### src/rtl/reg_file_pkg.sv
// Shared constants and flattened-bus slice helpers for the register file.
package reg_file_pkg;

  localparam int DEF_DATA_WIDTH = 16;
  localparam int DEF_ADDR_WIDTH = 3;
  localparam int ZERO_ADDR      = 0;

  // LSB of port k's field in a flattened bus whose fields are width bits wide.
  function automatic int slice_lsb(input int port, input int width);
    return port * width;
  endfunction

endpackage

### src/rtl/reg_scoreboard.sv
// Per-register busy bits: issue sets, writeback clears, issue wins on a tie.
// Latency: busy_vector updates one edge after issue/writeback; no backpressure.
module reg_scoreboard
  import reg_file_pkg::*;
#(
  parameter int DEPTH      = 8,
  parameter int ADDR_WIDTH = 3,
  parameter int ZERO_REG   = 0
) (
  input  logic                  clock,
  input  logic                  reset,
  input  logic                  issue_enable,
  input  logic [ADDR_WIDTH-1:0] issue_address,
  input  logic                  write_enable,
  input  logic [ADDR_WIDTH-1:0] write_address,
  output logic [DEPTH-1:0]      busy_vector,
  output logic                  any_busy
);

  logic [DEPTH-1:0] set_vec;
  logic [DEPTH-1:0] clr_vec;
  logic [DEPTH-1:0] keep_mask;

  always_comb begin
    set_vec   = '0;
    clr_vec   = '0;
    keep_mask = '1;
    if (issue_enable) set_vec[issue_address] = 1'b1;
    if (write_enable) clr_vec[write_address] = 1'b1;
    if (ZERO_REG != 0) keep_mask[ZERO_ADDR] = 1'b0;
  end

  // A new producer supersedes a same-cycle writeback, so set is OR-ed last.
  always_ff @(posedge clock) begin
    if (reset) begin
      busy_vector <= '0;
    end else begin
      busy_vector <= ((busy_vector & ~clr_vec) | set_vec) & keep_mask;
    end
  end

  assign any_busy = |busy_vector;

endmodule

### src/rtl/reg_file_sb.sv
// Parametrised register file with write-to-read bypass, optional zero register and busy scoreboard.
// Latency: reads combinational, writes/scoreboard land on the next edge; no backpressure.
module reg_file_sb
  import reg_file_pkg::*;
#(
  parameter int DATA_WIDTH = DEF_DATA_WIDTH,
  parameter int ADDR_WIDTH = DEF_ADDR_WIDTH,
  parameter int NUM_READ   = 2,
  parameter int BYPASS     = 1,
  parameter int ZERO_REG   = 0
) (
  input  logic                             clock,
  input  logic                             reset,
  input  logic [NUM_READ*ADDR_WIDTH-1:0]   read_address,
  output logic [NUM_READ*DATA_WIDTH-1:0]   read_data,
  output logic [NUM_READ-1:0]              read_busy,
  input  logic                             write_enable,
  input  logic [ADDR_WIDTH-1:0]            write_address,
  input  logic [DATA_WIDTH-1:0]            write_data,
  input  logic                             issue_enable,
  input  logic [ADDR_WIDTH-1:0]            issue_address,
  output logic [(1<<ADDR_WIDTH)-1:0]       busy_vector,
  output logic                             any_busy
);

  localparam int DEPTH   = 1 << ADDR_WIDTH;
  localparam bit BYP_EN  = (BYPASS != 0);
  localparam bit ZERO_EN = (ZERO_REG != 0);

  logic [DATA_WIDTH-1:0] mem [DEPTH];
  logic                  wr_ok;

  assign wr_ok = write_enable &&
                 !(ZERO_EN && (write_address == ADDR_WIDTH'(ZERO_ADDR)));

  always_ff @(posedge clock) begin
    if (reset) begin
      for (int i = 0; i < DEPTH; i++) mem[i] <= '0;
    end else if (wr_ok) begin
      mem[write_address] <= write_data;
    end
  end

  reg_scoreboard #(
    .DEPTH      (DEPTH),
    .ADDR_WIDTH (ADDR_WIDTH),
    .ZERO_REG   (ZERO_REG)
  ) u_scoreboard (
    .clock         (clock),
    .reset         (reset),
    .issue_enable  (issue_enable),
    .issue_address (issue_address),
    .write_enable  (write_enable),
    .write_address (write_address),
    .busy_vector   (busy_vector),
    .any_busy      (any_busy)
  );

  // Zero-register forcing takes priority over bypass for address 0.
  for (genvar k = 0; k < NUM_READ; k++) begin : g_read
    logic [ADDR_WIDTH-1:0] addr;
    logic                  hit;
    logic                  is_zero;

    assign addr    = read_address[slice_lsb(k, ADDR_WIDTH) +: ADDR_WIDTH];
    assign hit     = BYP_EN && write_enable && (write_address == addr);
    assign is_zero = ZERO_EN && (addr == ADDR_WIDTH'(ZERO_ADDR));

    assign read_data[slice_lsb(k, DATA_WIDTH) +: DATA_WIDTH] =
      is_zero ? '0 : (hit ? write_data : mem[addr]);
    assign read_busy[k] = !is_zero && !hit && busy_vector[addr];
  end

endmodule

### config.mk
export PLATFORM = ihp-sg13g2
export DESIGN_NAME = reg_file_sb
export DESIGN_NICKNAME = d
export VERILOG_FILES = /design/src/rtl/reg_file_pkg.sv /design/src/rtl/reg_scoreboard.sv /design/src/rtl/reg_file_sb.sv
export SDC_FILE = /design/constraint.sdc
export NUM_CORES = 1
export LEC_CHECK = 0
export BUFFER_PORTS_ARGS = -buffer_cell sg13g2_buf_2
export CAP_MARGIN = 20
export CORE_UTILIZATION = 55
export DETAILED_ROUTE_END_ITERATION = 10
export PLACE_DENSITY = 0.78
export SLEW_MARGIN = 20
export SYNTH_ARGS = -nofsm -noshare
export SYNTH_HDL_FRONTEND = slang
export SYNTH_HIERARCHICAL = 1
export SYNTH_SLANG_ARGS = --single-unit
### constraint.sdc
create_clock -name clock -period 2.6 [get_ports clock]
set_input_delay 0.52 -clock clock [delete_from_list [all_inputs] [get_ports clock]]
set_output_delay 0.52 -clock clock [all_outputs]
set_load 0.05 [all_outputs]
**After elaboration in Yosys (flattened, before gate mapping)**

Memory sizes are Yosys's and may differ from the RTL's.
Index checks and enable logic that the tools add are counted.

- Magnitude comparators: 6
- Equality and inequality tests: 2
- Shift-type cells: 0
- Add/subtract/negate cells: 0
- Mux-type cells: 20
- Bitwise gates (word level): 3
- Divide/modulo/power cells: 0
- $mul: 0
- Reductions and logical operators: 10

Operators by type and width:

| kind | count |
|---|---|
| 16-bit 2-to-1 mux | 3 |
| 3-bit by 4-bit < comparator with 1-bit output (second input constant) | 4 |
| 8-bit 2-to-1 mux | 2 |
| 16-bit OR reduction | 1 |
| 1-bit 2-to-1 mux | 10 |
| 8-bit bitwise AND | 1 |
| 8-bit inverter | 1 |
| 8-bit bitwise OR | 1 |
| 8-bit OR reduction | 1 |
| 1-bit binary-select mux with 3-bit select | 2 |
| 1-bit demux with 3-bit select | 2 |
| 3-bit equality test | 2 |
| 3-bit by 1-bit >= comparator with 1-bit output (second input constant) | 2 |
| 1-bit logical AND | 6 |
| 3-bit 2-to-1 mux | 1 |
| 1-bit logical NOT | 2 |

- Input port bits: 32
- Memory bits (read-only): 0
- Bits in latches: 0
- Bits in registers: 8
- Memory bits (writable): 128
- Memories kept: 1
- Output and inout port bits: 43
- Word-level logic and storage cells: 43

Memory list:

| memory | words | width | rd ports | clocked after memory_dff | write ports | line | text |
|---|---|---|---|---|---|---|---|
| mem | 8 | 16 | 2 | 0 | 8 | reg_file_sb.sv:30 | `logic [DATA_WIDTH-1:0] mem [DEPTH];` |

**Logic depth before layout (Yosys ltp)**

Gate-level depths: netlist of run 1.

- Depth after elaboration: 8
- Mapped depth: 6
- Depth with buffers taken out: 3

**Hierarchy**

Netlist of run 1, hierarchy kept.

By module, submodules not included:

| module | seq. area each (µm²) | cells each | instances | area an instance (µm²) |
|---|---|---|---|---|
| reg_file_sb | 6270.6 | 617 | 1 | 14865.4 |
| reg_scoreboard | 391.9 | 46 | 1 | 736.6 |

**Worst setup path after synthesis of run 1**

OpenSTA, ideal clock, no wires.

- Path type: input to output
- From: input port read_address[2]
- To: output port read_data[13]
- Setup slack: 0.712 ns
- Arrival: 1.368 ns
- Data required time: 2.080 ns
- Buffers on the path: 2
- Stages: 5
- Path through: buf_8 > buf_2 > mux4_1 > mux2_1 > mux2_1

- Cells in the longest elaborated chain, start to end: 3
- Elaborated cells on any way between the ends: 4
- Those cells by class: 1 x eq/ne; 1 x mux; 1 x reduce/logical; 1 x memory

Ends and longest elaborated chain:

| what | line | text |
|---|---|---|
| start: declaration | reg_file_sb.sv:14 | `input logic [NUM_READ*ADDR_WIDTH-1:0] read_address,` |
| branches (longest 2 deep; another with memory 8 x 16 bit) | -- |  |
| 16-bit 2-to-1 mux (*) | reg_file_sb.sv:70 | `is_zero ? '0 : (hit ? write_data : mem[addr]);` |
| end: declaration | reg_file_sb.sv:15 | `output logic [NUM_READ*DATA_WIDTH-1:0] read_data,` |

Mark *: on every way between the ends.

**Final worst setup path of run 1**

- From: input port write_address[0]
- To: output port read_data[29]

- Cells in the longest elaborated chain, start to end: 3

Ends and longest elaborated chain:

| what | line | text |
|---|---|---|
| start: declaration | reg_file_sb.sv:18 | `input logic [ADDR_WIDTH-1:0] write_address,` |
| 3-bit equality test | reg_file_sb.sv:66 | `assign hit = BYP_EN && write_enable && (write_address == addr);` |
| 1-bit logical AND | reg_file_sb.sv:66 |  |
| 16-bit 2-to-1 mux | reg_file_sb.sv:70 |  |

Every way passes these cells.

==> run_results.csv, run 1 <==
group,metric,value,unit
synth,synth_largest_area_cell,"dfrbpq_1",
die,die_y,203.4,um
die,dieArea,41380,um^2
global_route,grt_usage,9.804,%
placed_design,place_worst_setup_slack,348.0,ps
clock_tree,htreeDepth,5,
synth,ys_warn_count,4,
setup_path,worstSetupPathType,"input pin to output pin",
placed_design,place_congestion,0.4793,
die,tap_cells,0,
synth,ys_seq_area_share,42.70,%
die,io_pins,75,
sta,clock_skew,0,ps
die,core,27940,um^2
cells_and_area,drive_gt1_share,14.53,%
placed_design,port_buffers,74,
global_route,grt_max_degree,17,
setup_path,crit_fanout,7,
placed_design,dp_hpwl,22380,um
power_and_ir_drop,p_per_area,327.6,nW/um^2
clock_tree,cts_root_buf,"buf_8",
route,drtAntennaViolNets,0,
die,start_util,55.84,%
sta,drv_slew,0,
global_route,antenna_found_initial,0,
sta,hold_viol,0,
synth,ys_types,28,
setup_path,crit_path_start,"write_address[0]",
die,die_x,203.4,um
clock_tree,insertion_delay,370,ps
setup_path,crit-reg2reg-launch,"mem[3][8]",
clock_tree,cts_tree,"built",
cells_and_area,stdcell_count,943,
synth,synthCells,663,
status,status,"complete, but fails checks",
cells_and_area,antenna_cells,0,
synth,synthTopCellsByCount,"194 x mux2_1, 136 x dfrbpq_1, 128 x nor2b_1",
cells_and_area,fin_nets,969,
worst_hold_path,hp-class,"input pin to register",
synth,ys_seq_elements,136,
synth,synth_top_cell_area_share,42.70,%
power_and_ir_drop,leakage,728.4,nW
cells_and_area,area_growth_syn_to_layout,18.06,%
route,metal3_length,12470,um
route,drc_errors,0,
job,drv_cap,0,
power_and_ir_drop,ir_worst_vdd,2.894,mV
synth,syn_avg_cell_area,23.53,um^2
global_route,grt_overflow,0,
route,drt-initial-drc-count,389,
route,num_vias,5869,
synth,synth_area_leaders,"dfrbpq_1 43%, mux2_1 23%, mux4_1 17%",
synth,syn-cell-area,15600,um^2
route,wl_metal2,16890,um
die,num_rows,44,
global_route,first_global_vias,6314,
setup_path,cp.required,2080,ps
setup_path,startpoint_type,"input pin",
sta,rsz0062_at_grt,"false",
sta,timing.final.ws_setup,333.3,ps
clock_tree,cts_made_buffers,49,
sta,min_period_over_period,87.18,%
sta,drv_fanout,1,
sta,fmax,0.4412,GHz
synth,yosysMostFrequentCell,"mux2_1",
sta,fin_tns_setup,0,ps
sta,setup_viol,0,
clock_tree,clk_pin_slew_worst_paths,30,ps
clock_tree,cts-resized-gates,0,
route,top_layer_used,"Metal4",
sta,maxSlewHeadroom,76.00,%
sta,hold_ws,371.3,ps
route,drtPass1Iterations,5,
setup_path,crit_arrival,1750,ps
route,wire_per_inst,32.09,um
route,routed_wl,30260,um
setup_path,critPathCaptureType,"output pin",
clock_tree,cts_hold_buf,0,
sta,worst_slew_pin_slew,601.9,ps
worst_hold_path,hold_start,"issue_address[2]",
status,violations,"max-fanout violations",
clock_tree,cts.path.max_buffers,3,
placed_design,dp.cells,886,
global_route,grt_pass1_wl,46300,um
sta,period_minus_slack,2267,ps
synth,ys.flop_type,"dfrbpq_1",
clock_tree,postCtsSetupBuffers,0,
route,routed_via_density,6.224,
route,dr_wl_metal4,898,um
clock_tree,cts.sinks,136,
## critical path: stages
cell and delay (ps):
buf_2 80, buf_1 140, xnor2_1 120, nand4_1 160
buf_1 160, buf_1 230, mux2_1 190, buf_2 150
## kinds of logic (layout without fill, tap and decap cells)
family	count (synthesis)	after routing	synth area share, %
compound gates	16	16	0.9303
xor+xnor	6	6	0.5582
buf+inv	77	223	6.791
flops	136	136	42.70
mux	262	262	39.17
other cells	2	136	0.09303
simple gates	164	164	9.757
## metal layers
metal / global-route usage, % / vias up
Metal1: - / 2995
Metal3: 14.07 / 139
Metal5: 0 / -
Metal2: 26.34 / 2735
Metal4: 0.2368 / 0
## area by class of cell
class,count,area (um^2)
fill,1238,9522
tie,136,987.0
timing repair buffer,164,1346
inverter,2,10.89
sequential,136,6662
clock buffer,49,1504
clock inverter,8,43.55
multi-input combinational,448,7865
## flip-flops by register name (all words and copies together), names as in the netlist
signal	cells
mem	128
u_scoreboard/busy_vector	8
## cell usage in the layout, fill, tap and decap left out, types with 3 or more instances in the layout
cell type,instances
o21ai_1,8
mux2_1,194
nor2b_1,128
nand3_1,4
nor3_1,3
buf_2,82
dfrbpq_1,136
nand2_1,5
inv_1,10
buf_1,81
tiehi,136
nand2b_1,4
nand4_1,5
mux4_1,68
xnor2_1,6
a21oi_1,8
buf_16,16
buf_8,33
nor2_1,4
## report_power, final
part           switching (W)  internal [W]
Combinational       0.000249      0.000253
Sequential         0.0000245       0.00290
Clock               0.000781       0.00183
## metrics by stage
stage	instance area (um^2)	power [W]	util, %
3_5_place_dp	16870	0.003438	60.38
4_1_cts	18420	0.006044	65.92
2_1_floorplan	16570	0.003338	-
3_3_place_gp	16870	0.003427	60.38
5_1_grt	18420	0.006188	65.92
6_report	18420	0.006034	65.92
## final timing paths
kind | slack (ps) | end | cells after the start
setup / recovery | 330 | read_data[29] | 8
hold / removal | 370 | u_scoreboard/busy_vector[4] | 3
setup reg to reg | 2020 | mem[3][8] | 2
hold reg to reg | 370 | u_scoreboard/busy_vector[4] | 2
(Power assumes the default switching activity.)
==> run 2, diff against run 1 <==
Settings changed: CORE_MARGIN set to 30, CTS_BUF_LIST set to sg13g2_buf_4 sg13g2_buf_8, SKIP_CTS_REPAIR_TIMING set to 1.
==> run 2 against run 1 <==
  * The run still ends with max-fanout violations unresolved
  * Maximum frequency down 0.55%
  * Clock-buffer cell count unchanged
  * Non-clock buffer count up 1
  * Total power down 8.6%
  * Critical path depth down 2
  * Worst setup slack worse by 13 ps
  * Sequential power about the same
  * Sequential cell count unchanged
  * Highest routed layer is now Metal5
==> run_results.csv, run 2 (synthesis gave the netlist of run 1 again) <==
group,metric,value,unit
status,status,"complete, but fails checks",
status,violations,"max-fanout violations",
route,num_vias,5916,
power_and_ir_drop,p_per_area,304.3,nW/um^2
cells_and_area,layout_commonest_cell,"mux2_1",
cells_and_area,top_register,"mem",
global_route,grt_overflow,0,
die,num_rows,44,
job,drv_cap,0,
setup_path,crit_fanout,8,
clock_tree,clk_pin_slew_worst_paths,20,ps
route,routed_via_density,6.267,
cells_and_area,top_regs,"mem (128), u_scoreboard/busy_vector (8)",
die,core,27940,um^2
sta,hold_ws,369.8,ps
cells_and_area,area_growth_syn_to_layout,16.15,%
setup_path,cp_num_buf_inv,3,
global_route,grt_pass1_wl,47530,um
sta,drv_slew,0,
route,dr_wl_metal4,1044,um
setup_path,cpPeakStageDelay,310,ps
route,drc_errors,0,
route,drt-initial-drc-count,435,
placed_design,place_worst_setup_slack,337.1,ps
cells_and_area,fin_nets,970,
sta,rsz0062_at_grt,"false",
global_route,grt_usage,8.069,%
setup_path,critPathCaptureType,"output pin",
sta,timing.final.ws_setup,320.8,ps
route,wl_metal2,17250,um
sta,fin_tns_setup,0,ps
die,io_pins,75,
sta,maxSlewHeadroom,81.30,%
setup_path,startpoint_type,"input pin",
die,die_x,228.4,um
placed_design,place_congestion,0.5168,
route,drtAntennaViolNets,0,
cells_and_area,antenna_cells,0,
clock_tree,cts_root_buf,"buf_8",
setup_path,reg2reg_depth,2,
sta,fmax,0.4387,GHz
power_and_ir_drop,ir_worst_vdd,3.754,mV
setup_path,crit_arrival,1760,ps
power_and_ir_drop,leakage,738.9,nW
cells_and_area,mostFrequentLayoutCells,"194 x mux2_1, 136 x dfrbpq_1, 136 x tiehi, 128 x nor2b_1, 88 x buf_2",
sta,worst_slew_pin_slew,468.8,ps
die,die_y,228.4,um
sta,drv_fanout,1,
sta,hold_viol,0,
die,tap_cells,0,
setup_path,rr_endpoint,"mem[5][11]",
route,drtPass1Iterations,4,
global_route,grt_max_degree,17,
setup_path,reg2reg_slack,2020,ps
sta,period_minus_slack,2279,ps
setup_path,crit-reg2reg-launch,"mem[5][11]",
setup_path,crit_path_start,"read_address[5]",
global_route,first_global_vias,6336,
setup_path,crit_chain,"buf_2 -> xnor2_1 -> nand4_1 -> buf_1 -> mux2_1 -> buf_2",
setup_path,crit_family,"buffers and inverters",
clock_tree,insertion_delay,300,ps
setup_path,cp.required,2080,ps
power_and_ir_drop,p_total,0.005514,W
global_route,antenna_found_initial,0,
route,wire_per_inst,33.01,um
cells_and_area,largest_reg_flops,128,
route,metal3_length,12860,um
worst_hold_path,hp-class,"register to register",
clock_tree,cts.path.max_buffers,3,
clock_tree,cts.sinks,136,
sta,setup_viol,0,
clock_tree,htreeDepth,5,
sta,min_period_over_period,87.66,%
cells_and_area,drive_gt1_share,15.36,%
placed_design,dp_hpwl,23440,um
setup_path,crit_slowest_cell,"buf_1",
die,start_util,55.84,%
die,dieArea,52180,um^2
route,routed_wl,31160,um
setup_path,crit_end,"read_data[21]",
placed_design,port_buffers,74,
setup_path,path_common_cell,"buf_2",
setup_path,worstSetupPathType,"input pin to output pin",
sta,clock_skew,0,ps
clock_tree,cts_tree,"built",
setup_path,worst-path-stages,6,
clock_tree,cts_made_buffers,49,
run 2: worst min path at each step:
stage          cells past startpoint  slack [ps]                           to                         from
2_1_floorplan                      2         370                    mem[1][5]                    mem[1][5]
3_3_place_gp                       2         350  u_scoreboard/busy_vector[4]  u_scoreboard/busy_vector[4]
3_5_place_dp                       2         360  u_scoreboard/busy_vector[2]  u_scoreboard/busy_vector[2]
4_1_cts                            2         370  u_scoreboard/busy_vector[2]  u_scoreboard/busy_vector[2]
5_1_grt                            2         390  u_scoreboard/busy_vector[2]  u_scoreboard/busy_vector[2]
6_report                           2         370  u_scoreboard/busy_vector[2]  u_scoreboard/busy_vector[2]
run 2: layer usage:
metal	global-route usage, %	share of wire [%]	vias up
Metal4	0.2617	3.4	4
Metal1	-	-	2999
Metal5	0	0.019	-
Metal3	11.84	41	129
Metal2	21.22	55	2784
run 2: report_power, final:
group | switching, W | internal [W]
clock | 0.000703 | 0.00139
combinational | 0.000250 | 0.000255
sequential | 0.0000245 | 0.00289
run 2: through the flow:
step	utilization, %	instance area [um^2]	instances
2_1_floorplan	-	16570	797
3_3_place_gp	60.56	16920	887
3_5_place_dp	60.56	16920	887
4_1_cts	64.86	18120	944
5_1_grt	64.86	18120	944
6_report	64.86	18120	944
run 2: area by class of cell:
type                       count  area [um^2]
clock buffer                  49         1156
timing repair buffer         165         1397
inverter                       2        10.89
sequential                   136         6662
multi-input combinational    448         7865
fill                        1282         9820
tie                          136        987.0
clock inverter                 8        43.55
run 2: tightest hold or removal path, delay by kind of cell, from the launching register on:
family | cells | cell delay, ps
AOI/OAI and AO/OA | 2 | 120
DFF | 1 | 210
==> run 3, diff against run 2 <==
==> constraint.sdc (replaced) <==
create_clock -name clock -period 2.6 [get_ports clock]
set_input_delay 0.26 -clock clock [delete_from_list [all_inputs] [get_ports clock]]
set_output_delay 0.26 -clock clock [all_outputs]
set_load 0.05 [all_outputs]
==> run 3 against run 2 <==
  * The flow still finishes with violations (max-fanout violations)
  * Sequential power about the same
  * Global-route usage decreased by 0.078 points
  * Critical path depth up 1
  * Maximum frequency increased by 23%
  * First-iteration DRC count down 29%
  * Sequential cell count unchanged
  * Worst hold slack lost 190 ps
  * Combinational power is 0.8% lower
  * Utilization decreased by 0.19 points
  * Final cell count stayed put
==> run_results.csv, run 3 (synthesis gave the netlist of run 1 again) <==
group,metric,value,unit
status,status,"complete, but fails checks",
status,violations,"max-fanout violations",
setup_path,cpPeakStageDelay,310,ps
placed_design,place_congestion,0.5164,
power_and_ir_drop,ir_worst_vdd,5.341,mV
setup_path,crit_fanout,8,
worst_hold_path,hp-class,"input pin to register",
setup_path,crit_path_start,"read_address[5]",
global_route,grt_overflow,0,
route,num_vias,5876,
cells_and_area,largest_reg_flops,128,
sta,maxSlewHeadroom,78.14,%
die,io_pins,75,
sta,worst_slew_pin_slew,548.0,ps
clock_tree,cts.sinks,136,
clock_tree,cts_made_buffers,49,
sta,min_period_over_period,71.25,%
sta,drv_fanout,1,
sta,setup_viol,0,
placed_design,dp_hpwl,23710,um
clock_tree,insertion_delay,300,ps
cells_and_area,fin_nets,970,
sta,fmax,0.5398,GHz
global_route,grt_max_degree,17,
setup_path,critPathCaptureType,"output pin",
cells_and_area,area_growth_syn_to_layout,15.82,%
setup_path,cp.required,2340,ps
clock_tree,clk_pin_slew_worst_paths,20,ps
setup_path,crit_slowest_cell,"mux4_1",
setup_path,startpoint_type,"input pin",
die,core,27940,um^2
global_route,grt_usage,7.991,%
clock_tree,htreeDepth,5,
setup_path,crit_chain,"buf_2 -> buf_2 -> buf_1 -> mux4_1 -> mux2_1 -> mux2_1 -> buf_2",
cells_and_area,drive_gt1_share,13.98,%
placed_design,port_buffers,74,
cells_and_area,antenna_cells,0,
sta,period_minus_slack,1853,ps
placed_design,dp.cells,887,
route,routed_wl,30820,um
route,drt-initial-drc-count,309,
cells_and_area,layout_commonest_cell,"mux2_1",
route,routed_via_density,6.225,
worst_hold_path,hold_start,"write_data[2]",
power_and_ir_drop,internal_power,0.004533,W
power_and_ir_drop,p_per_area,304.9,nW/um^2
power_and_ir_drop,p_seq_share,53.0,%
cells_and_area,stdcell_count,944,
cells_and_area,top_register,"mem",
sta,timing.final.ws_setup,747.5,ps
setup_path,crit_family,"buffers and inverters",
die,die_x,228.4,um
clock_tree,cts.path.max_buffers,3,
sta,hold_ws,176.7,ps
power_and_ir_drop,power_frac_comb,9.1,%
route,drtAntennaViolNets,0,
setup_path,worstSetupPathType,"input pin to output pin",
sta,clock_skew,0,ps
placed_design,place_worst_setup_slack,729.4,ps
die,tap_cells,0,
setup_path,crit-reg2reg-launch,"mem[3][8]",
clock_tree,cts_root_buf,"buf_8",
clock_tree,cts_tree,"built",
cells_and_area,mostFrequentLayoutCells,"194 x mux2_1, 136 x dfrbpq_1, 136 x tiehi, 128 x nor2b_1, 87 x buf_1",
power_and_ir_drop,leakage,732.5,nW
setup_path,path_common_cell,"buf_2",
global_route,antenna_found_initial,0,
die,die_y,228.4,um
die,num_rows,44,
sta,hold_viol,0,
route,drc_errors,0,
setup_path,crit_arrival,1590,ps
cells_and_area,top_regs,"mem (128), u_scoreboard/busy_vector (8)",
power_and_ir_drop,switching_share,17.69,%
global_route,grt_pass1_wl,47360,um
sta,drv_slew,0,
global_route,first_global_vias,6395,
die,start_util,55.84,%
route,drtPass1Iterations,4,
setup_path,cp_num_buf_inv,4,
die,dieArea,52180,um^2
route,wire_per_inst,32.65,um
job,drv_cap,0,
power_and_ir_drop,switching_power,0.0009744,W
power_and_ir_drop,clockPowerShare,37.9,%
sta,rsz0062_at_grt,"false",
sta,fin_tns_setup,0,ps
==> run 3: cell types whose count changed in the layout (fill, tap and decap cells not counted) <==
cell   previous run  this run
buf_1            74        87
buf_2            88        77
buf_8            51        49
==> run 3: layout make-up <==
class / count / area (um^2)
Inverter: 2 / 10.89
Timing Repair Buffer: 165 / 1344
Fill cell: 1303 / 9872
Clock inverter: 8 / 43.55
Sequential cell: 136 / 6662
Multi-Input combinational cell: 448 / 7865
Tie cell: 136 / 987.0
Clock buffer: 49 / 1156
==> run 3: metal layers <==
layer / wire [um] / global-route usage, %
Metal2: 17620 / 21.04
Metal3: 12420 / 11.70
Metal4: 779 / 0.2701
Metal5: 0 / 0
==> run 3: worst paths after layout <==
path	to	slack, ps	depth (start not counted)
max reg2reg	mem[3][8]	2010	2
max	read_data[19]	750	7
min	mem[4][2]	180	2
min reg2reg	u_scoreboard/busy_vector[4]	370	2
==> run 3: power by group through the flow <==
stage / combinational [W] / sequential, W / clock, W
floorplan: 0.000401 / 0.00294 / 0
global placement: 0.000490 / 0.00294 / 0
detailed placement: 0.000498 / 0.00294 / 0
CTS: 0.000499 / 0.00292 / 0.00210
global route: 0.000533 / 0.00292 / 0.00221
finish: 0.000502 / 0.00292 / 0.00209
==> run 3: stage by stage <==
step,instance area [um^2],util [%],total power (W)
6_report,18070,64.67,0.005509
5_1_grt,18070,64.67,0.005660
4_1_cts,18070,64.67,0.005520
3_5_place_dp,16870,60.38,0.003440
3_3_place_gp,16870,60.38,0.003429
2_1_floorplan,16570,-,0.003338
==> run 3: worst register-to-register path, delay by kind of cell, from the launching register on <==
family | cells | stage delay, ps
DFF | 1 | 210
and+or+nand+nor | 1 | 130
muxes | 1 | 130
